File: src/rtl/w25q_page_reader.sv
// SPI mode-0 read-back engine for W25Q flash: issues READ DATA with a 24-bit
// address, shifts in a page and counts mismatches against the page pattern.
module w25q_page_reader #(
  parameter int          CLK_DIV  = 4,
  parameter int          BYTE_NUM = 256,
  parameter logic [7:0]  READ_CMD = 8'h03
) (
  input  logic        sys_clk,
  input  logic        sys_rst,
  input  logic        start,
  input  logic [23:0] addr,
  output logic [9:0]  exp_idx,
  input  logic [7:0]  exp_data,
  output logic        spi_cs_n,
  output logic        spi_sclk,
  output logic        spi_mosi,
  input  logic        spi_miso,
  output logic [7:0]  rd_data,
  output logic        rd_valid,
  output logic        busy,
  output logic        done,
  output logic [10:0] err_cnt,
  output logic        pass
);

  localparam int              DivW    = (CLK_DIV > 1) ? $clog2(CLK_DIV) : 1;
  localparam logic [DivW-1:0] DivLast = DivW'(CLK_DIV - 1);
  localparam logic [9:0]      LastIdx = 10'(BYTE_NUM - 1);

  typedef enum logic [2:0] {
    IDLE,
    CS_SETUP,
    SHIFT_CA,
    SHIFT_DATA,
    CS_HOLD
  } state_t;

  state_t           r_state;
  state_t           w_nextState;
  logic [DivW-1:0]  r_div;
  logic             r_sclk;
  logic             r_mosi;
  logic             r_csN;
  logic [31:0]      r_caShift;
  logic [4:0]       r_caCnt;
  logic [2:0]       r_bitCnt;
  logic [6:0]       r_shiftIn;
  logic [7:0]       r_rdData;
  logic             r_rdValid;
  logic             r_busy;
  logic             r_done;
  logic [10:0]      r_errCnt;
  logic             r_pass;
  logic [9:0]       r_expIdx;
  logic             r_lastByte;
  logic             w_divEnd;
  logic             w_rise;
  logic             w_fall;

  always_ff @(posedge sys_clk) begin
    if (sys_rst) r_state <= IDLE;
    else         r_state <= w_nextState;
  end

  // SCLK edges happen when the half-period divider wraps during a shift state.
  always_comb begin
    w_nextState = r_state;
    w_divEnd    = (r_div == DivLast);
    w_rise      = 1'b0;
    w_fall      = 1'b0;
    if ((r_state == SHIFT_CA) || (r_state == SHIFT_DATA)) begin
      w_rise = w_divEnd && !r_sclk;
      w_fall = w_divEnd && r_sclk;
    end
    case (r_state)
      IDLE:       if (start) w_nextState = CS_SETUP;
      CS_SETUP:   if (w_divEnd) w_nextState = SHIFT_CA;
      SHIFT_CA:   if (w_fall && (r_caCnt == 5'd31)) w_nextState = SHIFT_DATA;
      SHIFT_DATA: if (w_fall && r_lastByte) w_nextState = CS_HOLD;
      CS_HOLD:    if (w_divEnd) w_nextState = IDLE;
      default:    w_nextState = IDLE;
    endcase
  end

  always_ff @(posedge sys_clk) begin
    if (sys_rst) begin
      r_div      <= '0;
      r_sclk     <= 1'b0;
      r_mosi     <= 1'b0;
      r_csN      <= 1'b1;
      r_caShift  <= '0;
      r_caCnt    <= '0;
      r_bitCnt   <= '0;
      r_shiftIn  <= '0;
      r_rdData   <= '0;
      r_rdValid  <= 1'b0;
      r_busy     <= 1'b0;
      r_done     <= 1'b0;
      r_errCnt   <= '0;
      r_pass     <= 1'b0;
      r_expIdx   <= '0;
      r_lastByte <= 1'b0;
    end else begin
      r_rdValid <= 1'b0;
      r_done    <= 1'b0;
      if ((r_state == IDLE) || w_divEnd) r_div <= '0;
      else                               r_div <= r_div + DivW'(1);
      if (w_rise)      r_sclk <= 1'b1;
      else if (w_fall) r_sclk <= 1'b0;
      // The strobe cycle compares against the pattern byte for the still-current index.
      if (r_rdValid) begin
        r_expIdx <= r_expIdx + 10'd1;
        if (r_rdData != exp_data) r_errCnt <= r_errCnt + 11'd1;
        if (r_expIdx == LastIdx) r_lastByte <= 1'b1;
      end
      case (r_state)
        IDLE: begin
          if (start) begin
            r_busy     <= 1'b1;
            r_csN      <= 1'b0;
            r_mosi     <= READ_CMD[7];
            r_caShift  <= {READ_CMD[6:0], addr, 1'b0};
            r_caCnt    <= '0;
            r_bitCnt   <= '0;
            r_errCnt   <= '0;
            r_pass     <= 1'b0;
            r_expIdx   <= '0;
            r_lastByte <= 1'b0;
          end
        end
        SHIFT_CA: begin
          if (w_fall) begin
            r_mosi    <= r_caShift[31];
            r_caShift <= {r_caShift[30:0], 1'b0};
            r_caCnt   <= r_caCnt + 5'd1;
          end
        end
        SHIFT_DATA: begin
          if (w_rise) begin
            r_shiftIn <= {r_shiftIn[5:0], spi_miso};
            r_bitCnt  <= r_bitCnt + 3'd1;
            if (r_bitCnt == 3'd7) begin
              r_rdData  <= {r_shiftIn, spi_miso};
              r_rdValid <= 1'b1;
            end
          end
        end
        CS_HOLD: begin
          if (w_divEnd) begin
            r_csN  <= 1'b1;
            r_busy <= 1'b0;
            r_done <= 1'b1;
            r_pass <= (r_errCnt == 11'd0);
          end
        end
        default: ;
      endcase
    end
  end

  assign exp_idx  = r_expIdx;
  assign spi_cs_n = r_csN;
  assign spi_sclk = r_sclk;
  assign spi_mosi = r_mosi;
  assign rd_data  = r_rdData;
  assign rd_valid = r_rdValid;
  assign busy     = r_busy;
  assign done     = r_done;
  assign err_cnt  = r_errCnt;
  assign pass     = r_pass;

endmodule

File: config.mk
export PLATFORM = asap7
export DESIGN_NAME = w25q_page_reader
export DESIGN_NICKNAME = d
export VERILOG_FILES = /design/src/rtl/w25q_page_reader.sv
export SDC_FILE = /design/constraint.sdc
export NUM_CORES = 1
export LEC_CHECK = 0
export BUFFER_PORTS_ARGS = -buffer_cell BUFx4_ASAP7_75t_R
export CORE_MARGIN = 1
export CORE_UTILIZATION = 45
export CORNER = BC
export CTS_CLUSTER_DIAMETER = 25
export DETAILED_ROUTE_END_ITERATION = 12
export GPL_TIMING_DRIVEN = 0
export PLACE_DENSITY = 0.71
export SLEW_MARGIN = 20
export SYNTH_ARGS = -nofsm -noshare
export SYNTH_HDL_FRONTEND = slang
export SYNTH_SLANG_ARGS = --single-unit
File: constraint.sdc
# times in ps, capacitances in fF
create_clock -name sys_clk -period 260 [get_ports sys_clk]
set_input_delay 26 -clock sys_clk [delete_from_list [all_inputs] [get_ports sys_clk]]
set_output_delay 26 -clock sys_clk [all_outputs]
set_load 5 [all_outputs]
==> results of run 1 <==
## sequential cells by signal, indices dropped and copies added, names as in the netlist
register    count
r_caShift      31
rd_data         8
r_caCnt         5
r_shiftIn       7
spi_mosi        1
r_lastByte      1
busy            1
done            1
r_state         3
r_bitCnt        3
pass            1
exp_idx        10
spi_sclk        1
err_cnt        11
rd_valid        1
r_div           2
spi_cs_n        1
## layer usage
metal  global-route usage  vias up  share of wire
M1                      -     1713              -
M2                  0.169     2239           0.41
M3                  0.143      179           0.47
M4                 0.0234       54          0.070
M5                 0.0350        0          0.053
M6                      0        0              0
M7                      0        -              0
## through the flow
stage | util | hold slack (ps) | area [um^2]
floorplan | - | 37.1 | 60.9
global placement | 0.538 | 39.4 | 70.5
detailed placement | 0.538 | 39.2 | 70.5
CTS | 0.554 | 0.762 | 72.5
global route | 0.554 | 1.33 | 72.6
finish | 0.554 | 4.14 | 72.6
## worst min-delay path, delay by kind of cell
kind,cells,cell delay (ps)
buffers and inverters,1,17
and+or+nand+nor,2,20
## repair_timing
action / CTS / global route
hold buffers: 0 / 1
endpoints found under the setup margin: 0 / 0
endpoints found under the hold margin: 0 / 1
## layout make-up
cell class	count	area, um^2	share of cell area
Multi-Input combinational cell	272	30.5	0.420
Clock buffer	13	1.82	0.0251
Inverter	54	2.36	0.0325
Sequential cell	88	25.7	0.353
Buffer	29	2.39	0.0329
Timing Repair Buffer	71	7.22	0.0994
Tap cell	84	2.45	0.0337
Clock inverter	3	0.219	0.00301
## worst max path at each step
stage	to	slack [ps]	cells after the start
final	r_caShift[11]	40	6
after global routing	r_caShift[19]	34	8
after CTS	r_caCnt[1]	41	6
after detailed placement	r_caCnt[3]	39	7
after global placement	r_caCnt[3]	40	7
after floorplan	r_caCnt[3]	47	7
## cells in the final DEF (no fill, tap or decap), types with 2 or more instances in the layout
cell	n
AO221x1	3
BUFx4	79
OR3x1	16
OA211x2	51
XNOR2x2	3
BUFx6f	3
AND2x2	16
BUFx2	25
NOR2x1	5
OR2x2	9
NAND3x1	2
OAI22x1	6
AO22x1	2
DFFHQNx1	88
OR4x1	7
BUFx4f	3
AOI21x1	4
AND4x1	5
AND5x1	2
XOR2x2	12
INVx1	54
NAND2x1	48
AO32x1	2
AOI211x1	25
AO21x1	11
OA21x2	6
OAI21x1	14
OR5x1	4
AND3x1	17
INVx3	3
## power groups by stage
stage / sequential, mW / clock [mW] / combinational (mW)
5_1_grt: 0.622 / 0.384 / 0.319
2_1_floorplan: 0.636 / 0 / 0.253
4_1_cts: 0.620 / 0.368 / 0.305
6_report: 0.619 / 0.364 / 0.304
3_5_place_dp: 0.640 / 0 / 0.304
3_3_place_gp: 0.639 / 0 / 0.301
## cells by family (layout without fill, tap and decap cells)
family	count (synthesis)	in the layout	share of synthesized area
compound gates	125	125	0.263
buf+inv	83	170	0.0780
flops	88	88	0.421
simple gates	132	132	0.198
xor+xnor	15	15	0.0395
==> flow_summary.yaml, run 1 <==
logic_synthesis:
  syn_nets: 479
  ys_warn_count: 1
  mappedNetlistArea_um2: 60.9
  syn-instance-count: 443
  synth_cell_types: 31
  ys_async_sr_fraction: 0
  seq_area_frac_synth: 0.421
  syn_avg_cell_area_um2: 0.137
  synth_most_common_cell: "DFFHQNx1"
  synth_top_cell_by_area: "DFFHQNx1"
  synth-seq-cells: 88
  synth_top_area_share: 0.421
  synth_ff_type: "DFFHQNx1"
  ys_top_cells_by_count: "DFFHQNx1 (88), INVx1 (54), OA211x2 (51)"
  synth_area_leaders: "DFFHQNx1 (42%), OA211x2 (9.8%), AOI211x1 (7.2%), NAND2x1 (6.9%), INVx1 (3.9%)"
timing:
  tightest_slew_ps: 57.2
  finalSetupViolCount: 0
  skew_ps: 3.33
  setup_slack_ps: 40.5
  relSlewSlack: 0.821
  slew_violations: 0
  rsz0062_at_grt: "false"
  post-route-period-util: 0.844
  finalHoldViolations: 0
  finalSetupTns_ps: 0
  fmax_ghz: 4.56
  period_minus_slack_ps: 220
critical_path:
  worstPathMaxFanout: 10
  crit_buf_inv: 2
  cp_cell_sequence: "OR2x2 -> BUFx6f -> OR4x2 -> AO221x1 -> BUFx2 -> AOI211x1"
  rrSetupSlack_ps: 40
  startpoint: "r_div[0]"
  slowest_delay_ps: 48
  reg2regPathDepth: 6
  cp-start-kind: "flip-flop"
  cp_slowest_cell: "DFFHQNx1"
  required_ps: 296
  setup.worst_path.end_class: "flip-flop"
  regToRegStartpoint: "r_div[0]"
  rr_endpoint: "r_caShift[11]"
  critPathTopFamily: "simple AND/OR/NAND/NOR gates"
  critPathKind: "reg2reg"
  arrival_ps: 255
drt:
  firstDrtPassIters: 4
  drc: 0
  ant_nets: 0
  drt_iter0_markers: 126
  route.m4.wl_um: 77
  wl_m3_um: 518
  vias_per_cell: 6.82
  wl_m2_um: 446
  dr_total_vias: 4185
  wl_um: 1100
  wl_per_cell_um: 1.79
clock_network:
  cts_tree: "built"
  post_cts_resized: 0
  cts_setup_buffers: 0
  numCtsBuffers: 9
  clock-sinks: 88
  cts_root_buffer: "BUFx4"
  clk_pin_slew_ps: 20
  cts_max_level: 3
  clk_latency_ps: 48
  clock_path_buffers: 2
floorplanning:
  die_w_um: 13.6
  initial_core_util: 0.465
  dieArea_um2: 186
  pin_count: 72
  row_count: 42
  coreArea_um2: 131
  die_h_um: 13.6
pwr:
  p_int_uw: 913
  seqPwrFrac: 0.481
  switching_share: 0.291
  p_leak_nw: 45.2
  pwr-share-comb: 0.236
  p_sw_uw: 374
  power_density_mw_per_mm2: 17700
  clkPwrFrac: 0.283
  peakVddDrop_mv: 5.88
  power.total_mw: 1.29
hold_path:
  min_to: "r_caCnt[1]"
  holdPathStages: 3
  hold_path_class: "in2reg"
  min_from: "sys_rst"
placed_design:
  gp_congestion: 0.531
  port_buffers: 70
  place_ws_ps: 38.5
  dp_cells: 597
  dp_hpwl_um: 854
global_routing:
  grt-ovfl-total: 0
  grt.total_usage: 0.0754
  grt_max_degree: 15
  first_global_vias: 4132
  grt_pass1_wl_um: 1800
outcome:
  status: "complete, no violations"
cells_and_area:
  antennaDiodeCount: 0
  nFillCells: 690
  nets: 561
  drive_gt1_frac: 0.404
  syn2layout_area_growth_pct: 19.2
  finalNonFillerCells: 614
flow_run:
  max_cap_viol_count: 0
(Power assumes the default switching activity.)
==> inputs of run 2 (changes only) <==
==> constraint.sdc (replaced) <==
# times in ps, capacitances in fF
create_clock -name sys_clk -period 230 [get_ports sys_clk]
set_input_delay 23 -clock sys_clk [delete_from_list [all_inputs] [get_ports sys_clk]]
set_output_delay 23 -clock sys_clk [all_outputs]
set_load 5 [all_outputs]
==> flow_summary.yaml, run 2 (synthesized netlist as in run 1, its figures left out) <==
outcome:
  status: "complete, no violations"
critical_path:
  startpoint: "r_div[0]"
  worstPathMaxFanout: 8
  cp_slowest_cell: "DFFHQNx1"
  setup.worst_path.end_class: "flip-flop"
  critPathTopFamily: "simple AND/OR/NAND/NOR gates"
  crit_buf_inv: 1
  rr_endpoint: "r_caCnt[1]"
  cp_cell_sequence: "OR2x2 -> BUFx6f -> OR4x2 -> AO221x1 -> OR5x1 -> NAND3x1"
  rrSetupSlack_ps: 10
  timing.critical_path.to: "r_caCnt[1]"
  reg2regPathDepth: 6
  cp-start-kind: "flip-flop"
  required_ps: 268
  cp.depth: 6
  critPathKind: "reg2reg"
  arrival_ps: 257
  slowest_delay_ps: 48
  regToRegStartpoint: "r_div[0]"
drt:
  wl_um: 1100
  dr_total_vias: 4225
  drt_iter0_markers: 141
  vias_per_cell: 6.86
  drc: 0
  firstDrtPassIters: 3
  wl_per_cell_um: 1.79
  ant_nets: 0
cells_and_area:
  largest_reg_flops: 31
  finalNonFillerCells: 616
  top_register: "r_caShift"
  nFillCells: 689
  drive_gt1_frac: 0.406
  antennaDiodeCount: 0
  final_cell_mix: "DFFHQNx1 (88), BUFx4 (79), INVx1 (54)"
  nets: 563
  final_common_cell: "DFFHQNx1"
  syn2layout_area_growth_pct: 19.5
timing:
  post-route-period-util: 0.956
  slew_violations: 0
  finalHoldViolations: 0
  relSlewSlack: 0.819
  fmax_ghz: 4.55
  skew_ps: 3.35
  rsz0062_at_grt: "false"
  finalSetupViolCount: 0
  finalSetupTns_ps: 0
  tightest_slew_ps: 57.9
  period_minus_slack_ps: 220
floorplanning:
  row_count: 42
  coreArea_um2: 131
  die_w_um: 13.6
  dieArea_um2: 186
  die_h_um: 13.6
  pin_count: 72
  initial_core_util: 0.465
pwr:
  p_leak_nw: 45.3
  power_density_mw_per_mm2: 20000
  peakVddDrop_mv: 6.65
clock_network:
  numCtsBuffers: 9
  cts_root_buffer: "BUFx4"
  cts_tree: "built"
  clk_pin_slew_ps: 20
  clock-sinks: 88
  post_cts_resized: 0
  clk_latency_ps: 48
  clock_path_buffers: 2
  cts_max_level: 3
placed_design:
  dp_cells: 597
  port_buffers: 70
  gp_congestion: 0.531
  dp_hpwl_um: 854
global_routing:
  grt_max_degree: 15
  grt_pass1_wl_um: 1800
  first_global_vias: 4141
  grt.total_usage: 0.0755
  grt-ovfl-total: 0
flow_run:
  max_cap_viol_count: 0
hold_path:
  hold_path_class: "in2reg"
run 2: cell count changes in the layout (fill, tap and decap cells not counted):
| cell | before | now |
|---|---|---|
| BUFx2 | 25 | 27 |
run 2: power breakdown:
| part | switching, mW | leakage [nW] | total (mW) | internal (mW) |
|---|---|---|---|---|
| combinational | 0.184 | 29.2 | 0.344 | 0.160 |
| clock | 0.204 | 1.69 | 0.412 | 0.208 |
| sequential | 0.0359 | 14.4 | 0.700 | 0.664 |
| total | 0.423 | 45.3 | 1.46 | 1.03 |
run 2: layer usage:
layer	share of wire	routed length (um)	track usage
M7	0	0	0
M6	0	0	0
M5	0.052	57	0.0350
M4	0.065	72	0.0234
M3	0.47	521	0.143
M2	0.41	451	0.169
run 2: worst min path at each step:
stage,end,slack (ps),depth (start not counted),start
finish,r_caShift[2],9,4,addr[1]
global route,r_caShift[2],6,4,addr[1]
CTS,r_caShift[1],0.7,3,addr[0]
detailed placement,r_caShift[2],39,1,r_caShift[2]
global placement,r_caShift[18],39,1,r_caShift[18]
floorplan,r_shiftIn[0],34,1,spi_miso
run 2: through the flow:
stage                     area (um^2)   util  worst slack, ps  power, mW  hold slack [ps]
after floorplan                  60.9      -             17.2       1.01             34.1
after global placement           70.5  0.538             9.59       1.06             39.4
after detailed placement         70.5  0.538             8.51       1.07             39.2
after CTS                        72.7  0.555             11.3       1.46            0.655
after global routing             72.8  0.555             4.47       1.50             6.22
final                            72.8  0.555             10.2       1.46             8.96
run 2: cell type report:
type	instances	area [um^2]	area share
Tap cell	84	2.45	0.0337
Timing Repair Buffer	73	7.36	0.101
Buffer	29	2.39	0.0329
Inverter	54	2.36	0.0325
Clock buffer	13	1.82	0.0251
Multi-Input combinational cell	272	30.5	0.419
Sequential cell	88	25.7	0.353
Clock inverter	3	0.219	0.00301
run 2: worst min-delay path, stage by stage:
cell	delay, ps
BUFx4	16
NAND2x1	8
OA211x2	17
AOI211x1	7
run 2: repair_timing:
item,4_1_cts,5_1_grt
hold buffers,2,1
setup buffers,0,0
hold endpoints to repair,2,1
==> inputs of run 3 (changes only) <==
--- a/config.mk
+++ b/config.mk
@@ -6,6 +6,7 @@
 export NUM_CORES = 1
 export LEC_CHECK = 0
 export BUFFER_PORTS_ARGS = -buffer_cell BUFx4_ASAP7_75t_R
+export CORE_ASPECT_RATIO = 1.5
 export CORE_MARGIN = 1
 export CORE_UTILIZATION = 45
 export CORNER = BC
==> flow_summary.yaml, run 3 (synthesized netlist as in run 1, its figures left out) <==
pwr:
  p_leak_nw: 45.7
  power.total_mw: 1.51
  power_density_mw_per_mm2: 20500
  peakVddDrop_mv: 7.05
cells_and_area:
  top_register: "r_caShift"
  finalNonFillerCells: 636
  final_cell_mix: "DFFHQNx1 (88), BUFx4 (79), INVx1 (54)"
  largest_reg_flops: 31
  syn2layout_area_growth_pct: 21.0
  final_cell_area_um2: 73.7
  final_common_cell: "DFFHQNx1"
  nets: 563
  nFillCells: 734
  antennaDiodeCount: 0
  drive_gt1_frac: 0.406
timing:
  finalHoldViolations: 0
  finalSetupTns_ps: 0
  fmax_ghz: 4.47
  skew_ps: 5.05
  post-route-period-util: 0.973
  slew_violations: 0
  hold_ws_ps: 7.05
  rsz0062_at_grt: "false"
  period_minus_slack_ps: 224
  tightest_slew_ps: 60.2
  relSlewSlack: 0.812
  finalSetupViolCount: 0
critical_path:
  critical_path.most_common_cell: "BUFx6f"
  cp.depth: 7
  rrSetupSlack_ps: 6
  startpoint: "r_div[0]"
  cp_cell_sequence: "OR2x2 -> BUFx6f -> OR4x2 -> AO221x1 -> BUFx6f -> AO21x1 -> OA211x2"
  reg2regPathDepth: 7
  crit_buf_inv: 2
  cp_slowest_cell: "DFFHQNx1"
  slowest_delay_ps: 48
  critPathKind: "reg2reg"
  regToRegStartpoint: "r_div[0]"
  worstPathMaxFanout: 10
  cp-start-kind: "flip-flop"
  rr_endpoint: "r_caCnt[3]"
  arrival_ps: 271
  required_ps: 277
  critPathTopFamily: "compound AO/OA/AOI/OAI gates"
  setup.worst_path.end_class: "flip-flop"
clock_network:
  numCtsBuffers: 9
  clk_latency_ps: 50
  clock-sinks: 88
  clk_pin_slew_ps: 23
  cts_tree: "built"
  cts_setup_buffers: 0
  clock_path_buffers: 2
  cts_root_buffer: "BUFx4"
  cts_max_level: 3
global_routing:
  grt_pass1_wl_um: 1850
  grt-ovfl-total: 0
  grt_max_degree: 18
  grt.total_usage: 0.0738
  first_global_vias: 4228
placed_design:
  gp_congestion: 0.525
  port_buffers: 70
  dp_cells: 617
  dp_hpwl_um: 854
  post_dp_cell_area_um2: 71.1
flow_run:
  max_cap_viol_count: 0
drt:
  wl_m3_um: 599
  drc: 0
  wl_m2_um: 392
  drt_iter0_markers: 87
  route.m4.wl_um: 70
  ant_nets: 0
  dr_total_vias: 4174
  vias_per_cell: 6.56
  wl_um: 1100
  wl_per_cell_um: 1.72
  firstDrtPassIters: 4
floorplanning:
  die_w_um: 11.5
  initial_core_util: 0.459
  die_h_um: 16.2
  row_count: 52
  pin_count: 72
  dieArea_um2: 187
  coreArea_um2: 133
hold_path:
  holdPathStages: 4
  hold_path_class: "in2reg"
  min_from: "addr[18]"
  min_to: "r_caShift[19]"
outcome:
  status: "complete, no violations"
==> run 3: how the worst max path moves through the flow <==
| stage | to |
|---|---|
| after CTS | r_caCnt[3] |
| after global placement | r_caCnt[3] |
| after global routing | r_caShift[22] |
| after floorplan | r_caCnt[3] |
| after detailed placement | rd_data[0] |
| final | r_caCnt[3] |
==> run 3: area by class of cell <==
cell class,instances,area (um^2),share of cell area
multi-input combinational,272,30.5,0.414
sequential,88,25.7,0.348
timing repair buffer,73,7.36,0.0999
tap,104,3.03,0.0412
buffer,29,2.39,0.0324
inverter,54,2.36,0.0321
clock buffer,11,1.79,0.0243
clock inverter,5,0.598,0.00811
==> run 3: what timing repair did <==
| item | 4_1_cts | 5_1_grt |
|---|---|---|
| endpoints found under the hold margin | 2 | 1 |
| resized for setup | 0 | 0 |
| hold buffers | 2 | 1 |
==> run 3: tightest hold or removal path: stages <==
cell	delay, ps
BUFx4	16
NAND2x1	7
OA211x2	17
AOI211x1	7
==> run 3: through the flow <==
step | setup WS (ps) | utilization
4_1_cts | 8.45 | 0.555
2_1_floorplan | 17.2 | -
5_1_grt | 1.30 | 0.555
3_5_place_dp | 6.71 | 0.536
6_report | 6.28 | 0.555
3_3_place_gp | 6.51 | 0.536
==> run 3: layer usage <==
layer / GRT usage / share of wire / vias to the layer above
M4: 0.0238 / 0.064 / 30
M3: 0.171 / 0.55 / 172
M5: 0.0212 / 0.029 / 0
M7: 0 / 0 / -
M1: - / - / 1717
M2: 0.139 / 0.36 / 2255
M6: 0 / 0 / 0
==> run 3: power breakdown <==
part | total, mW | leakage (nW) | internal, mW | switching [mW]
sequential | 0.700 | 14.4 | 0.664 | 0.0366
combinational | 0.344 | 29.2 | 0.160 | 0.184
clock | 0.467 | 2.10 | 0.231 | 0.235
